File: config.mk
export PLATFORM = asap7
export DESIGN_NAME = cordic_phase_arbiter
export DESIGN_NICKNAME = d
export VERILOG_FILES = /design/src/rtl/color_pkg.sv /design/src/rtl/cordic_phase_arbiter_tag_delay_line.sv /design/src/rtl/cordic_phase_arbiter.sv
export SDC_FILE = /design/constraint.sdc
export NUM_CORES = 1
export LEC_CHECK = 0
export BUFFER_PORTS_ARGS = -buffer_cell BUFx2_ASAP7_75t_R
export CORE_UTILIZATION = 41
export CORNER = TC
export CTS_CLUSTER_SIZE = 25
export DETAILED_ROUTE_END_ITERATION = 16
export GPL_TIMING_DRIVEN = 0
export SLEW_MARGIN = 0
export SYNTH_ARGS = -nofsm -noshare
export SYNTH_HDL_FRONTEND = slang
export SYNTH_SLANG_ARGS = --single-unit
File: constraint.sdc
# times in ps, capacitances in fF
create_clock -name clk -period 913 [get_ports clk]
set_clock_uncertainty 15 [all_clocks]
set_input_delay 182.6 -clock clk [delete_from_list [all_inputs] [get_ports clk]]
set_output_delay 182.6 -clock clk [all_outputs]
set_load 1 [all_outputs]
File: src/rtl/color_pkg.sv
// Shared constants and types for the colour-generator phase path.
package color_pkg;
  localparam int          PHASE_W    = 16;
  localparam int          SINCOS_W   = 32;
  localparam logic [15:0] PI_Q13     = 16'h6487;
  localparam logic [16:0] TWO_PI_Q13 = 17'hC90E;

  typedef logic signed [PHASE_W-1:0] phase_t;
endpackage

File: src/rtl/cordic_phase_arbiter_tag_delay_line.sv
// Fixed-depth shift register for {valid, id} tags; every stage is exposed so
// the owner can tell whether anything is still in flight.
module tag_delay_line #(
  parameter int DEPTH = 20,
  parameter int W     = 2
) (
  input  logic                      clk,
  input  logic                      rst_n,
  input  logic [W-1:0]              d_i,
  output logic [DEPTH-1:0][W-1:0]   taps_o,
  output logic [W-1:0]              q_o
);
  logic [DEPTH-1:0][W-1:0] pipe_q;

  always_ff @(posedge clk or negedge rst_n) begin
    if (!rst_n) begin
      pipe_q <= '0;
    end else begin
      pipe_q[0] <= d_i;
      for (int i = 1; i < DEPTH; i++) pipe_q[i] <= pipe_q[i-1];
    end
  end

  assign taps_o = pipe_q;
  assign q_o    = pipe_q[DEPTH-1];
endmodule

File: src/rtl/cordic_phase_arbiter.sv
// Round-robin sharing of one pipelined CORDIC sin/cos core among NUM_REQ
// requesters, with phase wrap into [-PI, PI] and tag-based result routing.
module cordic_phase_arbiter
  import color_pkg::*;
#(
  parameter int NUM_REQ = 2,
  parameter int LATENCY = 20,
  parameter int RAW_W   = 19
) (
  input  logic                       clk,
  input  logic                       rst_n,
  input  logic [NUM_REQ-1:0]         req_valid,
  input  logic [NUM_REQ*RAW_W-1:0]   req_phase,
  output logic [NUM_REQ-1:0]         req_ready,
  output logic                       cordic_valid,
  output logic [PHASE_W-1:0]         cordic_phase,
  input  logic [SINCOS_W-1:0]        cordic_dout,
  output logic [NUM_REQ-1:0]         resp_valid,
  output logic [SINCOS_W-1:0]        resp_sincos,
  output logic                       busy,
  output logic                       wrap_err
);
  localparam int ID_W  = (NUM_REQ > 1) ? $clog2(NUM_REQ) : 1;
  localparam int TAG_W = ID_W + 1;
  localparam int EXT_W = RAW_W + 2;

  localparam logic signed [EXT_W-1:0] PI_E     = EXT_W'(PI_Q13);
  localparam logic signed [EXT_W-1:0] TWO_PI_E = EXT_W'(TWO_PI_Q13);
  localparam logic signed [EXT_W-1:0] NEG_PI_E = -PI_E;

  logic [ID_W-1:0]            rr_q, rr_d;
  logic [NUM_REQ-1:0]         grant;
  logic                       gnt_any;
  logic [ID_W-1:0]            gnt_id;
  logic signed [RAW_W-1:0]    raw;
  int                         ix;

  logic signed [EXT_W-1:0]    p_ext, p_cor, p_wr;
  logic                       clamp;

  logic                       cv_q;
  phase_t                     ph_q;
  logic [TAG_W-1:0]           tag_q;
  logic                       err_q;
  logic [NUM_REQ-1:0]         rv_q;
  logic [SINCOS_W-1:0]        sc_q;

  logic [LATENCY-1:0][TAG_W-1:0] dl_taps;
  logic [TAG_W-1:0]           dl_tag;
  logic                       dl_any;

  // Search starts at rr_ptr and wraps; first valid requester wins.
  always_comb begin
    grant   = '0;
    gnt_any = 1'b0;
    gnt_id  = '0;
    raw     = '0;
    rr_d    = rr_q;
    ix      = 0;
    for (int k = 0; k < NUM_REQ; k++) begin
      ix = int'(rr_q) + k;
      if (ix >= NUM_REQ) ix = ix - NUM_REQ;
      if (!gnt_any && req_valid[ix]) begin
        gnt_any   = 1'b1;
        grant[ix] = 1'b1;
        gnt_id    = ID_W'(ix);
        raw       = req_phase[ix*RAW_W +: RAW_W];
        rr_d      = (ix == NUM_REQ-1) ? '0 : ID_W'(ix + 1);
      end
    end
  end

  // One 2PI correction; anything still out of range came from beyond +/-3PI.
  always_comb begin
    p_ext = EXT_W'(raw);
    if (p_ext > PI_E)          p_cor = p_ext - TWO_PI_E;
    else if (p_ext < NEG_PI_E) p_cor = p_ext + TWO_PI_E;
    else                       p_cor = p_ext;
    clamp = 1'b0;
    p_wr  = p_cor;
    if (p_cor > PI_E) begin
      p_wr  = PI_E;
      clamp = 1'b1;
    end else if (p_cor < NEG_PI_E) begin
      p_wr  = NEG_PI_E;
      clamp = 1'b1;
    end
  end

  always_ff @(posedge clk or negedge rst_n) begin
    if (!rst_n) begin
      rr_q  <= '0;
      cv_q  <= 1'b0;
      ph_q  <= '0;
      tag_q <= '0;
      err_q <= 1'b0;
    end else begin
      rr_q  <= rr_d;
      cv_q  <= gnt_any;
      tag_q <= {gnt_any, gnt_id};
      if (gnt_any) ph_q <= phase_t'(p_wr[PHASE_W-1:0]);
      if (gnt_any && clamp) err_q <= 1'b1;
    end
  end

  tag_delay_line #(.DEPTH(LATENCY), .W(TAG_W)) u_tag_dl (
    .clk    (clk),
    .rst_n  (rst_n),
    .d_i    (tag_q),
    .taps_o (dl_taps),
    .q_o    (dl_tag)
  );

  always_ff @(posedge clk or negedge rst_n) begin
    if (!rst_n) begin
      rv_q <= '0;
      sc_q <= '0;
    end else begin
      rv_q <= dl_tag[ID_W] ? (NUM_REQ'(1) << dl_tag[ID_W-1:0]) : '0;
      if (dl_tag[ID_W]) sc_q <= cordic_dout;
    end
  end

  always_comb begin
    dl_any = 1'b0;
    for (int i = 0; i < LATENCY; i++) dl_any = dl_any | dl_taps[i][ID_W];
  end

  assign req_ready    = grant;
  assign cordic_valid = cv_q;
  assign cordic_phase = ph_q;
  assign resp_valid   = rv_q;
  assign resp_sincos  = sc_q;
  assign wrap_err     = err_q;
  assign busy         = tag_q[ID_W] | dl_any | (|rv_q);
endmodule

File: asap7_excerpts/config.mk
# From asap7/config.mk (excerpt)
# The design's config.mk overrides what is set with ?=.
export DONT_USE_CELLS          = *x1p*_ASAP7* *xp*_ASAP7*
export DONT_USE_CELLS          += SDF* ICG*
export IO_PLACER_H             ?= M4
export IO_PLACER_V             ?= M5
export PLACE_DENSITY ?= 0.60
export MIN_ROUTING_LAYER       ?= M2
export MIN_CLK_ROUTING_LAYER   ?= M4
export MAX_ROUTING_LAYER       ?= M7
File: asap7_excerpts/tech.lef
# From asap7/lef/asap7_tech_1x_201209.lef (excerpt)
LAYER M2
  TYPE ROUTING ;
  DIRECTION HORIZONTAL ;
  WIDTH 0.018 ;
  PITCH 0.045 0.036 ;
END M2
LAYER M3
  TYPE ROUTING ;
  DIRECTION VERTICAL ;
  PITCH 0.036 ;
  WIDTH 0.018 ;
END M3
LAYER M4
  TYPE ROUTING ;
  DIRECTION HORIZONTAL ;
  PITCH 0.048 ;
  WIDTH 0.024 ;
END M4
LAYER M5
  TYPE ROUTING ;
  DIRECTION VERTICAL ;
  PITCH 0.048 ;
  WIDTH 0.024 ;
END M5
LAYER M6
  TYPE ROUTING ;
  DIRECTION HORIZONTAL ;
  PITCH 0.064 ;
  WIDTH 0.032 ;
END M6
LAYER M7
  TYPE ROUTING ;
  DIRECTION VERTICAL ;
  PITCH 0.064 ;
  WIDTH 0.032 ;
  TYPE ROUTING ;
  DIRECTION VERTICAL ;
END M7
# From asap7/lef/asap7sc7p5t_28_R_1x_220121a.lef (excerpt)
SITE asap7sc7p5t
  CLASS CORE ;
  SIZE 0.054 BY 0.270 ;
END asap7sc7p5t
File: asap7_excerpts/setRC.tcl
# From asap7/setRC.tcl (excerpt)
# Resistance in kohm and capacitance in fF, per um of wire. Final timing uses extracted values instead.
set_layer_rc -layer M2 -resistance 4.62311E-02 -capacitance 1.84542E-01
set_layer_rc -layer M3 -resistance 3.63251E-02 -capacitance 1.53955E-01
set_layer_rc -layer M4 -resistance 2.03083E-02 -capacitance 1.89434E-01
set_layer_rc -layer M5 -resistance 1.93005E-02 -capacitance 1.71593E-01
set_layer_rc -layer M6 -resistance 1.18619E-02 -capacitance 1.76146E-01
set_layer_rc -layer M7 -resistance 1.25311E-02 -capacitance 1.47030E-01
set_wire_rc -signal -resistance 3.23151E-02 -capacitance 1.73323E-01
set_wire_rc -clock -resistance 5.13971E-02 -capacitance 1.44549E-01
File: asap7_excerpts/cells.lib
/* An excerpt, not the whole library; the values are those that the flow read. It holds, for a
   selection of cell families, the type with the most instances after synthesis of run 1. It also
   covers part of the worst setup path after layout of run 1. Delay tables are given for some arcs
   of that path, cut to the rows and columns near its slews and loads. Of an arc's conditions, only
   those that set its delay on the path are kept. The other tables are samples, cut to their first
   index points. Units and nominal conditions, the same in each file, are given once. Everything
   else is left out. */
/* asap7/lib/NLDM/asap7sc7p5t_AO_RVT_TT_nldm_211120.lib.gz */
library (asap7sc7p5t_AO_RVT_TT_nldm_211120) {
  delay_model : table_lookup;
  capacitive_load_unit (1,ff);
  leakage_power_unit : "1pW";
  time_unit : "1ps";
  voltage_unit : "1V";
  nom_temperature : 25;
  nom_voltage : 0.7;
  operating_conditions (PVT_0P7V_25C) {
    process : 1;
    temperature : 25;
    voltage : 0.7;
  }
  lu_table_template (delay_template_7x7_x1) {
    variable_1 : input_net_transition;
    variable_2 : total_output_net_capacitance;
  }
  cell (AO21x1_ASAP7_75t_R) {
    area : 0.08748;
    leakage_power () {
      value : 121.333;
    }
    pin (Y) {
      direction : output;
      function : "(A1 * A2) + (B)";
      max_capacitance : 46.08;
    }
    pin (A1) {
      direction : input;
      capacitance : 0.556025;
    }
    pin (A2) {
      direction : input;
      capacitance : 0.57002;
    }
    pin (B) {
      direction : input;
      capacitance : 0.570737;
    }
  }
  cell (AOI22x1_ASAP7_75t_R) {
    area : 0.1458;
    pin (Y) {
      direction : output;
      function : "(!A1 * !B1) + (!A1 * !B2) + (!A2 * !B1) + (!A2 * !B2)";
      max_capacitance : 46.08;
      timing () {
        related_pin : "B2";
        timing_sense : negative_unate;
        timing_type : combinational;
        when : "(!A1 * !A2 * B1)";
        cell_fall (delay_template_7x7_x1) {
          index_1 ("20, 40, 80");
          index_2 ("0.72, 1.44, 2.88");
          values ( \
            "14.0227, 16.3458, 20.5912", \
            "18.1934, 21.3018, 26.6011", \
            "23.7087, 27.8965, 35.125" \
          );
        }
      }
    }
    pin (A1) {
      direction : input;
      capacitance : 1.07125;
    }
    pin (A2) {
      direction : input;
      capacitance : 1.20547;
    }
    pin (B1) {
      direction : input;
      capacitance : 0.977455;
    }
    pin (B2) {
      direction : input;
      capacitance : 1.12135;
    }
  }
}
/* asap7/lib/NLDM/asap7sc7p5t_INVBUF_RVT_TT_nldm_220122.lib.gz */
library (asap7sc7p5t_INVBUF_RVT_TT_nldm_211120) {
  lu_table_template (delay_template_7x7_x1) {
    variable_1 : input_net_transition;
    variable_2 : total_output_net_capacitance;
  }
  cell (INVx1_ASAP7_75t_R) {
    area : 0.04374;
    leakage_power () {
      value : 51.1588;
    }
    pin (Y) {
      direction : output;
      function : "!A";
      max_capacitance : 46.08;
    }
    pin (A) {
      direction : input;
      capacitance : 0.619928;
    }
  }
  cell (INVx3_ASAP7_75t_R) {
    area : 0.0729;
    pin (Y) {
      direction : output;
      function : "!A";
      max_capacitance : 92.16;
      timing () {
        related_pin : "A";
        timing_sense : negative_unate;
        timing_type : combinational;
        cell_fall (delay_template_7x7_x1) {
          index_1 ("20, 40");
          index_2 ("5.76, 11.52");
          values ( \
            "14.9703, 21.4408", \
            "19.9901, 28.1584" \
          );
        }
      }
    }
    pin (A) {
      direction : input;
      capacitance : 1.76686;
    }
  }
}
/* asap7/lib/NLDM/asap7sc7p5t_SEQ_RVT_TT_nldm_220123.lib */
library (asap7sc7p5t_SEQ_RVT_TT_nldm_220123) {
  power_lut_template (passive_power_template_7x1) {
    variable_1 : input_transition_time;
  }
  cell (DFFASRHQNx1_ASAP7_75t_R) {
    area : 0.37908;
    leakage_power () {
      value : 288.555;
    }
    pin (QN) {
      direction : output;
      function : "IQN";
      max_capacitance : 46.08;
    }
    pin (CLK) {
      direction : input;
      capacitance : 0.462899;
      internal_power () {
        when : "(!D * !RESETN * !SETN * !QN)";
        rise_power (passive_power_template_7x1) {
          index_1 ("5, 10, 20");
          values ( \
            "0.267014, 0.264108, 0.259228" \
          );
        }
      }
    }
    pin (D) {
      direction : input;
      capacitance : 0.561679;
    }
    pin (RESETN) {
      direction : input;
      capacitance : 0.73979;
    }
    pin (SETN) {
      direction : input;
      capacitance : 1.07945;
    }
    ff (IQN,IQNN) {
      clear : "!SETN";
      clocked_on : "CLK";
      next_state : "!D";
      preset : "!RESETN";
    }
  }
}
/* asap7/lib/NLDM/asap7sc7p5t_SIMPLE_RVT_TT_nldm_211120.lib.gz */
library (asap7sc7p5t_SIMPLE_RVT_TT_nldm_211120) {
  lu_table_template (delay_template_7x7_x1) {
    variable_1 : input_net_transition;
    variable_2 : total_output_net_capacitance;
  }
  cell (AND2x2_ASAP7_75t_R) {
    area : 0.08748;
    leakage_power () {
      value : 149.786;
    }
    pin (Y) {
      direction : output;
      function : "(A * B)";
      max_capacitance : 92.16;
    }
    pin (A) {
      direction : input;
      capacitance : 0.483326;
    }
    pin (B) {
      direction : input;
      capacitance : 0.526322;
    }
  }
  cell (OR5x1_ASAP7_75t_R) {
    area : 0.11664;
    pin (Y) {
      direction : output;
      function : "(A) + (B) + (C) + (D) + (E)";
      max_capacitance : 46.08;
      timing () {
        related_pin : "D";
        timing_sense : positive_unate;
        timing_type : combinational;
        cell_fall (delay_template_7x7_x1) {
          index_1 ("20, 40, 80");
          index_2 ("0.72, 1.44, 2.88");
          values ( \
            "47.8468, 52.3726, 59.6515", \
            "51.3961, 55.9351, 63.1926", \
            "56.8545, 61.5112, 68.937" \
          );
        }
      }
    }
    pin (A) {
      direction : input;
      capacitance : 0.516661;
    }
    pin (B) {
      direction : input;
      capacitance : 0.469667;
    }
    pin (C) {
      direction : input;
      capacitance : 0.468006;
    }
    pin (D) {
      direction : input;
      capacitance : 0.468636;
    }
    pin (E) {
      direction : input;
      capacitance : 0.505944;
    }
  }
  cell (XOR2x2_ASAP7_75t_R) {
    area : 0.16038;
    pin (Y) {
      direction : output;
      function : "(A * !B) + (!A * B)";
      max_capacitance : 92.16;
      timing () {
        related_pin : "B";
        timing_sense : negative_unate;
        timing_type : combinational;
        when : "A";
        cell_rise (delay_template_7x7_x1) {
          index_1 ("20, 40");
          index_2 ("2.88, 5.76");
          values ( \
            "41.5295, 48.0387", \
            "47.4716, 53.9766" \
          );
        }
      }
    }
    pin (A) {
      direction : input;
      capacitance : 0.920837;
    }
    pin (B) {
      direction : input;
      capacitance : 0.972031;
    }
  }
}
# ---- The excerpt's cells in the synthesized netlist of run 1
# cell_type count area_um2
set synth_cell_usage {}
lappend synth_cell_usage {INVx1 97 4.243}
lappend synth_cell_usage {DFFASRHQNx1 94 35.634}
lappend synth_cell_usage {AO21x1 53 4.636}
lappend synth_cell_usage {AND2x2 43 3.762}
lappend synth_cell_usage {AOI22x1 14 2.041}
lappend synth_cell_usage {XOR2x2 5 0.802}
lappend synth_cell_usage {OR5x1 4 0.467}
lappend synth_cell_usage {INVx3 1 0.073}
lappend synth_cell_usage {{other types (34)} 228 25.719}
lappend synth_cell_usage {{all cells} 539 77.376}

# ---- Worst setup path after layout of run 1, arc by arc
# Loads are pin plus wire capacitance. Wire resistance can move a delay away from a plain table lookup.
dict set report layout_path_start {
  path_kind {input port to flip-flop}
  input_arrival_ps 182.6
}
# cell_type pins edges input_wire_delay_ps in_slew_ps load_cap_fF arc_delay_ps t_out_ps
set layout_path_arcs {}
lappend layout_path_arcs {BUFx2 {A -> Y} {rise -> rise} 0.0 0.1 4.11 21.2 203.8}
lappend layout_path_arcs {INVx3 {A -> Y} {rise -> fall} 0.3 22.5 6.23 15.7 219.8}
lappend layout_path_arcs {OA21x2 {A2 -> Y} {fall -> fall} 0.5 19.9 4.38 34.2 254.5}
lappend layout_path_arcs {BUFx4f {A -> Y} {fall -> fall} 0.9 23.2 9.30 29.6 285.1}
lappend layout_path_arcs {AO32x1 {B1 -> Y} {fall -> fall} 1.2 22.0 4.91 49.0 335.2}
lappend layout_path_arcs {OR5x1 {D -> Y} {fall -> fall} 0.5 41.2 0.83 52.3 387.9}
lappend layout_path_arcs {AO21x1 {B -> Y} {fall -> fall} 0.1 16.9 2.35 30.1 418.0}
lappend layout_path_arcs {NAND2x1 {A -> Y} {fall -> rise} 0.2 21.1 4.44 31.0 449.2}
lappend layout_path_arcs {BUFx3 {A -> Y} {rise -> rise} 0.4 47.5 10.80 40.0 489.6}
lappend layout_path_arcs {AOI22x1 {B2 -> Y} {rise -> fall} 0.7 38.0 2.00 22.8 513.0}
lappend layout_path_arcs {XOR2x2 {B -> Y} {fall -> rise} 0.2 29.7 3.20 45.1 558.3}
lappend layout_path_arcs {AND4x1 {C -> Y} {rise -> rise} 0.1 20.7 0.54 31.0 589.4}
lappend layout_path_arcs {AO221x1 {B1 -> Y} {rise -> rise} 0.0 12.9 2.32 33.0 622.4}
lappend layout_path_arcs {AO31x2 {A3 -> Y} {rise -> rise} 0.3 27.3 3.37 29.7 652.4}
lappend layout_path_arcs {AND2x4 {B -> Y} {rise -> rise} 0.2 21.8 3.03 23.9 676.6}
lappend layout_path_arcs {BUFx12f {A -> Y} {rise -> rise} 0.2 12.9 7.82 18.4 695.2}
lappend layout_path_arcs {AO22x2 {B1 -> Y} {rise -> rise} 1.5 12.4 0.62 20.9 717.6}
dict set report layout_capture {
  arrival_time_ps 717.6
  required_ps 943.9
  path_slack_ps 226.3
}

==> results of run 1 <==
## state kept, by name, summed over array words and instances, names as in the netlist
name             count
cordic_valid         1
cordic_phase        16
resp_valid           2
u_tag_dl.taps_o     38
wrap_err             1
tag_q                1
rr_q                 1
u_tag_dl.q_o         2
resp_sincos         32
## area by class of cell
class                   count  share of cell area [%]
plain buffers              32                   3.155
tie cells                  94                   4.257
multi-input cells         313                   35.49
flip-flops and latches     94                   36.89
clock inverters             4                  0.6491
repair buffers            130                   10.46
well taps                 100                   3.019
clock buffers              12                   1.555
inverters                  99                   4.528
## power groups by stage
stage	clock network [µW]	logic [µW]	registers (µW)
final	75.9	134	124
after global routing	81.4	141	125
after CTS	77.6	134	125
after detailed placement	0	134	128
after global placement	0	132	128
after floorplan	0	102	127
## through the flow
step	hold WS (ps)	util [%]	power [µW]
6_report	25.45	52.37	334.0
5_1_grt	26.43	52.37	347.6
4_1_cts	25.60	52.37	336.5
3_5_place_dp	32.58	51.22	261.9
3_3_place_gp	32.22	50.80	259.9
2_1_floorplan	31.63	-	229.0
## synthesized netlist by cell type (3+ instances only)
cell	instances	share of area, %
INVx1_ASAP7_75t_R	97	5.5
DFFASRHQNx1_ASAP7_75t_R	94	46
AO21x1_ASAP7_75t_R	53	6.0
AND2x2_ASAP7_75t_R	43	4.9
NAND2x1_ASAP7_75t_R	25	2.8
BUFx2_ASAP7_75t_R	21	2.0
OR2x2_ASAP7_75t_R	21	2.4
XNOR2x2_ASAP7_75t_R	17	3.5
AND3x1_ASAP7_75t_R	16	1.8
OA211x2_ASAP7_75t_R	16	2.4
AO32x1_ASAP7_75t_R	15	2.3
AOI22x1_ASAP7_75t_R	14	2.6
NOR2x1_ASAP7_75t_R	10	1.1
AOI21x1_ASAP7_75t_R	9	1.4
OA21x2_ASAP7_75t_R	8	1.1
AO22x2_ASAP7_75t_R	7	1.3
AND5x1_ASAP7_75t_R	5	0.75
BUFx3_ASAP7_75t_R	5	0.57
OAI21x1_ASAP7_75t_R	5	0.75
OR3x1_ASAP7_75t_R	5	0.57
XOR2x2_ASAP7_75t_R	5	1.0
AND4x1_ASAP7_75t_R	4	0.53
AO221x1_ASAP7_75t_R	4	0.75
OR5x1_ASAP7_75t_R	4	0.60
BUFx6f_ASAP7_75t_R	3	0.57
NAND3x1_ASAP7_75t_R	3	0.62
NOR3x1_ASAP7_75t_R	3	0.62
OA222x2_ASAP7_75t_R	3	0.68
OAI22x1_ASAP7_75t_R	3	0.57
OR4x1_ASAP7_75t_R	3	0.40
## worst register-to-register path: stages, from the launching register on
cell	delay, ps
DFFASRHQNx1_ASAP7_75t_R	76
BUFx3_ASAP7_75t_R	35
OA211x2_ASAP7_75t_R	38
OR2x2_ASAP7_75t_R	25
BUFx2_ASAP7_75t_R	28
OR5x1_ASAP7_75t_R	59
OA211x2_ASAP7_75t_R	52
OA211x2_ASAP7_75t_R	40
OR4x1_ASAP7_75t_R	45
OA211x2_ASAP7_75t_R	42
BUFx6f_ASAP7_75t_R	21
INVx2_ASAP7_75t_R	15
AND3x1_ASAP7_75t_R	26
AO221x1_ASAP7_75t_R	24
BUFx3_ASAP7_75t_R	29
NAND2x1_ASAP7_75t_R	16
AOI22x1_ASAP7_75t_R	15
## metal layers
| layer | up-vias | wire, µm |
|---|---|---|
| M1 | 2172 | - |
| M2 | 3043 | 623 |
| M3 | 316 | 737 |
| M4 | 58 | 173 |
| M5 | 0 | 59 |
| M6 | 0 | 0 |
| M7 | - | 0 |
## logic make-up after synthesis
family	after synthesis
AO/OA/AOI/OAI	146
XOR/XNOR	22
buffers and inverters	131
flip-flops	94
other	1
AND/OR/NAND/NOR	145
## worst min path at each step
stage,start,to,slack (ps),cells past startpoint
6_report,u_tag_dl.taps_o[20],u_tag_dl.taps_o[22],25,1
4_1_cts,u_tag_dl.taps_o[20],u_tag_dl.taps_o[22],26,1
3_3_place_gp,u_tag_dl.taps_o[18],u_tag_dl.taps_o[20],32,1
5_1_grt,u_tag_dl.taps_o[20],u_tag_dl.taps_o[22],26,1
3_5_place_dp,u_tag_dl.taps_o[16],u_tag_dl.taps_o[18],33,1
2_1_floorplan,u_tag_dl.taps_o[36],u_tag_dl.q_o[0],32,1
==> results.sh, run 1 <==
export IMPL_status="finished clean"
export IMPL_htreeDepth=3
export IMPL_cts_setup_buffers=0
export IMPL_cp_startpoint_kind="input pin"
export IMPL_swShare_pct=34.97
export IMPL_dieHeight_um=15.74
export IMPL_critPathMaxStageDelay_ps=52
export IMPL_clock_root_buffer="BUFx4_ASAP7_75t_R"
export IMPL_first_global_vias=5173
export IMPL_synthesis_area_per_instance_um2=0.1436
export IMPL_cells_on_worst_reg2reg_path=16
export IMPL_gr_util_m4_pct=2.858
export IMPL_achievable_frequency_ghz=1.456
export IMPL_drcViolationCount=0
export IMPL_finalWeightedCongestion=0.5562
export IMPL_clk_latency_ps=66
export IMPL_complex_gate_fraction_of_the_synthesized_area_pct=22.08
export IMPL_layout_cells_non_filler=878
export IMPL_routed_via_density=6.366
export IMPL_setup_violations=0
export IMPL_filler_cell_count=994
export IMPL_r2r_setup_slack_ps=290
export IMPL_num_cts_buffers=9
export IMPL_yosys_warnings=1
export IMPL_rsz_0062_raised_after_global_routing="no"
export IMPL_track_usage_pct=7.968
export IMPL_layout_drive_gt1_share_pct=39.85
export IMPL_synthDistinctLibCells=42
export IMPL_detailroute_via_count=5589
export IMPL_mostFrequentLayoutCell="BUFx2_ASAP7_75t_R"
export IMPL_post_cts_resize_count=0
export IMPL_net_total_in_the_final_layout=847
export IMPL_finalInstanceArea_um2=96.59
export IMPL_wl_per_cell_um=1.815
export IMPL_seqCellArea_um2=35.63
export IMPL_yosys_area_share_xor_xnor_pct=4.560
export IMPL_grt_busiest_layer="M2"
export IMPL_timing_critical_path_slowest_stage_cell="OR5x1_ASAP7_75t_R"
export IMPL_clockPowerShare_pct=22.7
export IMPL_tns_ps=0
export IMPL_r2r_start="rr_q"
export IMPL_drt_pass1_iter_count=4
export IMPL_multiInputGateArea_um2=34.28
export IMPL_cts_sinks=94
export IMPL_end_of_the_worst_register_to_register_path="cordic_phase[2]"
export IMPL_post_route_period_util_pct=75.22
export IMPL_stages_on_the_worst_setup_path=17
export IMPL_dpl_instance_area_um2=94.46
export IMPL_synth_fa_ha_area_share_pct=0
export IMPL_detail_route_iter0_violations=143
export IMPL_groute_layer_m2_usage_pct=18.97
export IMPL_p_seq_share_pct=37.3
export IMPL_synth_async_sr_flop_share_pct=100.0
export IMPL_worstPathArrival_ps=718
export IMPL_count_of_antenna_violating_nets_left_after_detailed_routing=0
export IMPL_max_slew_margin_rel_pct=74.97
export IMPL_cts_tree="done"
export IMPL_crit_required_ps=944
export IMPL_max_cap_violations=0
export IMPL_synthesis_instances=539
export IMPL_p_leak_uw=0.06389
export IMPL_layout_area_overhead_vs_synth_pct=24.84
export IMPL_place_worst_setup_slack_ps=164.7
export IMPL_cp_num_buf_inv=5
export IMPL_internal_power_uw=217.2
export IMPL_ctsHoldBuffers=0
export IMPL_worst_setup_path_type="input pin to register"
export IMPL_crit_path_end_kind="register"
export IMPL_number_of_synthesized_register_bits=94
export IMPL_comb_power_share_pct=40.0
export IMPL_yosysSeqAreaShare_pct=46.05
export IMPL_use_m3_pct=14.98
export IMPL_core_footprint_um2=184.4
export IMPL_dominantRegCellSynth="DFFASRHQNx1_ASAP7_75t_R"
export IMPL_post_route_min_period_ps=686.7
export IMPL_hold_class="register to register"
export IMPL_post_route_wl_mm=1.594
export IMPL_die_width_um=15.74
export IMPL_synth_comb_area_leader="compound AO/OA/AOI/OAI gates"
export IMPL_gr_total_overflow=0
export IMPL_max_slew_worst_pin_slew_ps=80.09
export IMPL_switchingPower_uw=116.8
export IMPL_clock_path_buffers=2
export IMPL_diodes=0
export IMPL_worstSetupEndpoint="cordic_phase[6]"
export IMPL_power_per_cell_area_mw_per_mm2=3458
export IMPL_hold_violation_count_in_the_final_report=0
export IMPL_ios=129
export IMPL_ir_drop_uv=912.2
export IMPL_path_max_fanout=10
export IMPL_critPathTopFamily="compound AO/OA/AOI/OAI gates"
export IMPL_postLayoutSetupSlackWorst_ps=226.3
export IMPL_initial_utilization_pct=41.95
export IMPL_synth_simple_gate_area_share_pct=17.66
export IMPL_place_inst=862
export IMPL_first_pass_grt_wire_length_mm=2.568
export IMPL_path_cells="BUFx2, INVx3, OA21x2, BUFx4f, AO32x1, OR5x1, AO21x1, NAND2x1, BUFx3, AOI22x1, XOR2x2, AND4x1, AO221x1, AO31x2, AND2x4, BUFx12f, AO22x2"
export IMPL_most_common_layout_cells="BUFx2_ASAP7_75t_R, INVx1_ASAP7_75t_R, DFFASRHQNx1_ASAP7_75t_R, TIEHIx1_ASAP7_75t_R, AO21x1_ASAP7_75t_R"
export IMPL_worst_setup_path_startpoint="req_valid[1]"
export IMPL_port_buf_inserts=128
export IMPL_timing_final_max_slew_violations=0
export IMPL_cts_clk_slew_worst_paths_ps=30
export IMPL_pin_count_of_the_biggest_net_entering_global_routing=42
export IMPL_synth_cell_area_um2=77.38
export IMPL_dp_final_hpwl_mm=1.288
export IMPL_die_area_um2=247.7
export IMPL_fp_row_count=50
Note: power is estimated with default switching activity, not from simulation.
==> run 2, diff against run 1 <==
--- a/config.mk
+++ b/config.mk
@@ -11,6 +11,7 @@
 export CTS_CLUSTER_SIZE = 25
 export DETAILED_ROUTE_END_ITERATION = 16
 export GPL_TIMING_DRIVEN = 0
+export PLACE_DENSITY = 0.66
 export SLEW_MARGIN = 0
 export SYNTH_ARGS = -nofsm -noshare
 export SYNTH_HDL_FRONTEND = slang
==> constraint.sdc (replaced) <==
# times in ps, capacitances in fF
create_clock -name clk -period 620 [get_ports clk]
set_clock_uncertainty 15 [all_clocks]
set_input_delay 124 -clock clk [delete_from_list [all_inputs] [get_ports clk]]
set_output_delay 124 -clock clk [all_outputs]
set_load 1 [all_outputs]
==> run 2 against run 1 <==
Highest routed layer unchanged. Non-clock buffer count grew 6. Critical path type unchanged. Worst hold slack better by 3.2 ps. Largest cell class unchanged. Critical endpoint is now cordic_phase[11]. Combinational power rose by 51%. Largest power group unchanged.
==> results.sh, run 2 (synthesized netlist as in run 1, its figures left out) <==
export IMPL_status="finished clean"
export IMPL_power_per_cell_area_mw_per_mm2=5057
export IMPL_cts_tree="done"
export IMPL_clk_latency_ps=66
export IMPL_htreeDepth=3
export IMPL_detailroute_via_count=5716
export IMPL_path_max_fanout=10
export IMPL_p_leak_uw=0.06479
export IMPL_dp_final_hpwl_mm=1.299
export IMPL_finalWeightedCongestion=0.5744
export IMPL_dpl_instance_area_um2=94.64
export IMPL_worstPathArrival_ps=641
export IMPL_gr_total_overflow=0
export IMPL_most_common_layout_cells="BUFx2_ASAP7_75t_R, INVx1_ASAP7_75t_R, DFFASRHQNx1_ASAP7_75t_R, TIEHIx1_ASAP7_75t_R, AO21x1_ASAP7_75t_R"
export IMPL_crit_path_end_kind="register"
export IMPL_mostFrequentLayoutCell="BUFx2_ASAP7_75t_R"
export IMPL_achievable_frequency_ghz=1.639
export IMPL_internal_power_uw=320.5
export IMPL_cts_sinks=94
export IMPL_port_buf_inserts=128
export IMPL_max_cap_violations=0
export IMPL_switchingPower_uw=171.0
export IMPL_first_pass_grt_wire_length_mm=2.568
export IMPL_fin_total_pwr_uw=491.6
export IMPL_first_global_vias=5278
export IMPL_ios=129
export IMPL_count_of_antenna_violating_nets_left_after_detailed_routing=0
export IMPL_cts_clk_slew_worst_paths_ps=26
export IMPL_max_slew_worst_pin_slew_ps=89.67
export IMPL_initial_utilization_pct=41.95
export IMPL_num_cts_buffers=9
export IMPL_comb_power_share_pct=41.0
export IMPL_post_route_wl_mm=1.606
export IMPL_drt_pass1_iter_count=4
export IMPL_dieHeight_um=15.74
export IMPL_post_route_period_util_pct=98.41
export IMPL_track_usage_pct=7.904
export IMPL_setup_violations=0
export IMPL_place_inst=862
export IMPL_hold_violation_count_in_the_final_report=0
export IMPL_swShare_pct=34.79
export IMPL_diodes=0
export IMPL_wl_per_cell_um=1.819
export IMPL_die_area_um2=247.7
export IMPL_net_total_in_the_final_layout=853
export IMPL_postLayoutSetupSlackWorst_ps=9.858
export IMPL_rsz_0062_raised_after_global_routing="no"
export IMPL_layout_area_overhead_vs_synth_pct=25.63
export IMPL_r2r_setup_slack_ps=17
export IMPL_post_route_min_period_ps=610.1
export IMPL_clockPowerShare_pct=21.7
export IMPL_worst_setup_path_type="input pin to register"
export IMPL_routed_via_density=6.473
export IMPL_ctsHoldBuffers=0
export IMPL_p_seq_share_pct=37.3
export IMPL_drcViolationCount=0
export IMPL_clock_path_buffers=2
export IMPL_layout_cells_non_filler=883
export IMPL_core_footprint_um2=184.4
export IMPL_ir_drop_uv=1258
export IMPL_timing_final_max_slew_violations=0
export IMPL_largest_register_ffs=38
export IMPL_crit_required_ps=651
export IMPL_finalInstanceArea_um2=97.20
export IMPL_cp_startpoint_kind="input pin"
export IMPL_layout_drive_gt1_share_pct=40.36
export IMPL_hold_class="register to register"
export IMPL_tns_ps=0
export IMPL_max_slew_margin_rel_pct=71.98
export IMPL_pin_count_of_the_biggest_net_entering_global_routing=43
export IMPL_fp_row_count=50
export IMPL_place_worst_setup_slack_ps=-65.75
export IMPL_clock_root_buffer="BUFx4_ASAP7_75t_R"
export IMPL_detail_route_iter0_violations=132
export IMPL_die_width_um=15.74
[run 2: cell count changes in the layout (fill, tap and decap cells not counted)]
cell	change
INVx4_ASAP7_75t_R	-1
INVx3_ASAP7_75t_R	+1
BUFx6f_ASAP7_75t_R	+3
BUFx10_ASAP7_75t_R	-1
INVx5_ASAP7_75t_R	-1
NAND2x2_ASAP7_75t_R	+1
NAND2x1_ASAP7_75t_R	-1
BUFx8_ASAP7_75t_R	+1
BUFx3_ASAP7_75t_R	+3
[run 2: final timing paths]
check / startpoint / to / cells after the start
worst max-delay path: req_valid[1] / cordic_phase[11] / 17
worst min-delay path: u_tag_dl.taps_o[24] / u_tag_dl.taps_o[26] / 1
worst max register to register: rr_q / cordic_phase[1] / 16
worst min register to register: u_tag_dl.taps_o[24] / u_tag_dl.taps_o[26] / 1
max in group asynchronous: rst_n / u_tag_dl.taps_o[12] / 3
min in group asynchronous: rst_n / u_tag_dl.taps_o[17] / 1
[run 2: worst max-delay path, cell delays in order]
cell and delay, ps:
BUFx2_ASAP7_75t_R 21, INVx3_ASAP7_75t_R 16, OA21x2_ASAP7_75t_R 34, BUFx4f_ASAP7_75t_R 30, AO32x1_ASAP7_75t_R 49, OR5x1_ASAP7_75t_R 52, AO21x1_ASAP7_75t_R 33, NAND2x2_ASAP7_75t_R 25
BUFx6f_ASAP7_75t_R 28, AOI22x1_ASAP7_75t_R 19, XOR2x2_ASAP7_75t_R 44, AND4x1_ASAP7_75t_R 32, AO221x1_ASAP7_75t_R 33, AO31x2_ASAP7_75t_R 30, AND2x4_ASAP7_75t_R 24, BUFx12f_ASAP7_75t_R 19
AO22x2_ASAP7_75t_R 21
[run 2: area by class of cell]
type | instances | area [µm²]
Tie cell | 94 | 4.112
Tap cell | 100 | 2.916
Sequential cell | 94 | 35.63
Fill cell | 947 | 87.23
Inverter | 99 | 4.374
Multi-Input combinational cell | 313 | 34.34
Timing Repair Buffer | 136 | 10.63
Clock buffer | 12 | 1.473
Buffer | 32 | 3.222
Clock inverter | 3 | 0.5103
[run 2: per-layer routing]
| metal | track usage [%] | wire [µm] | up-vias |
|---|---|---|---|
| M7 | 0 | 0 | - |
| M6 | 0 | 0 | 0 |
| M5 | 1.776 | 39 | 0 |
| M4 | 2.826 | 166 | 47 |
| M3 | 15.64 | 770 | 333 |
| M2 | 18.44 | 631 | 3153 |
| M1 | - | - | 2183 |
[run 2: stage by stage]
stage	utilization [%]	hold slack (ps)
floorplan	-	31.63
global placement	50.89	32.53
detailed placement	51.31	32.06
CTS	52.39	28.71
global route	52.70	30.24
finish	52.70	28.68
[run 2: power groups by stage]
stage               Combinational, µW  Clock [µW]  Sequential, µW
global route                      212         114             185
detailed placement                199           0             188
floorplan                         152           0             187
global placement                  195           0             188
CTS                               199         109             184
finish                            202         106             183
[run 2: timing repair]
item / 4_1_cts / 5_1_grt
setup endpoints to repair: 0 / 10
resized for setup: 0 / 1
setup buffers: 0 / 6
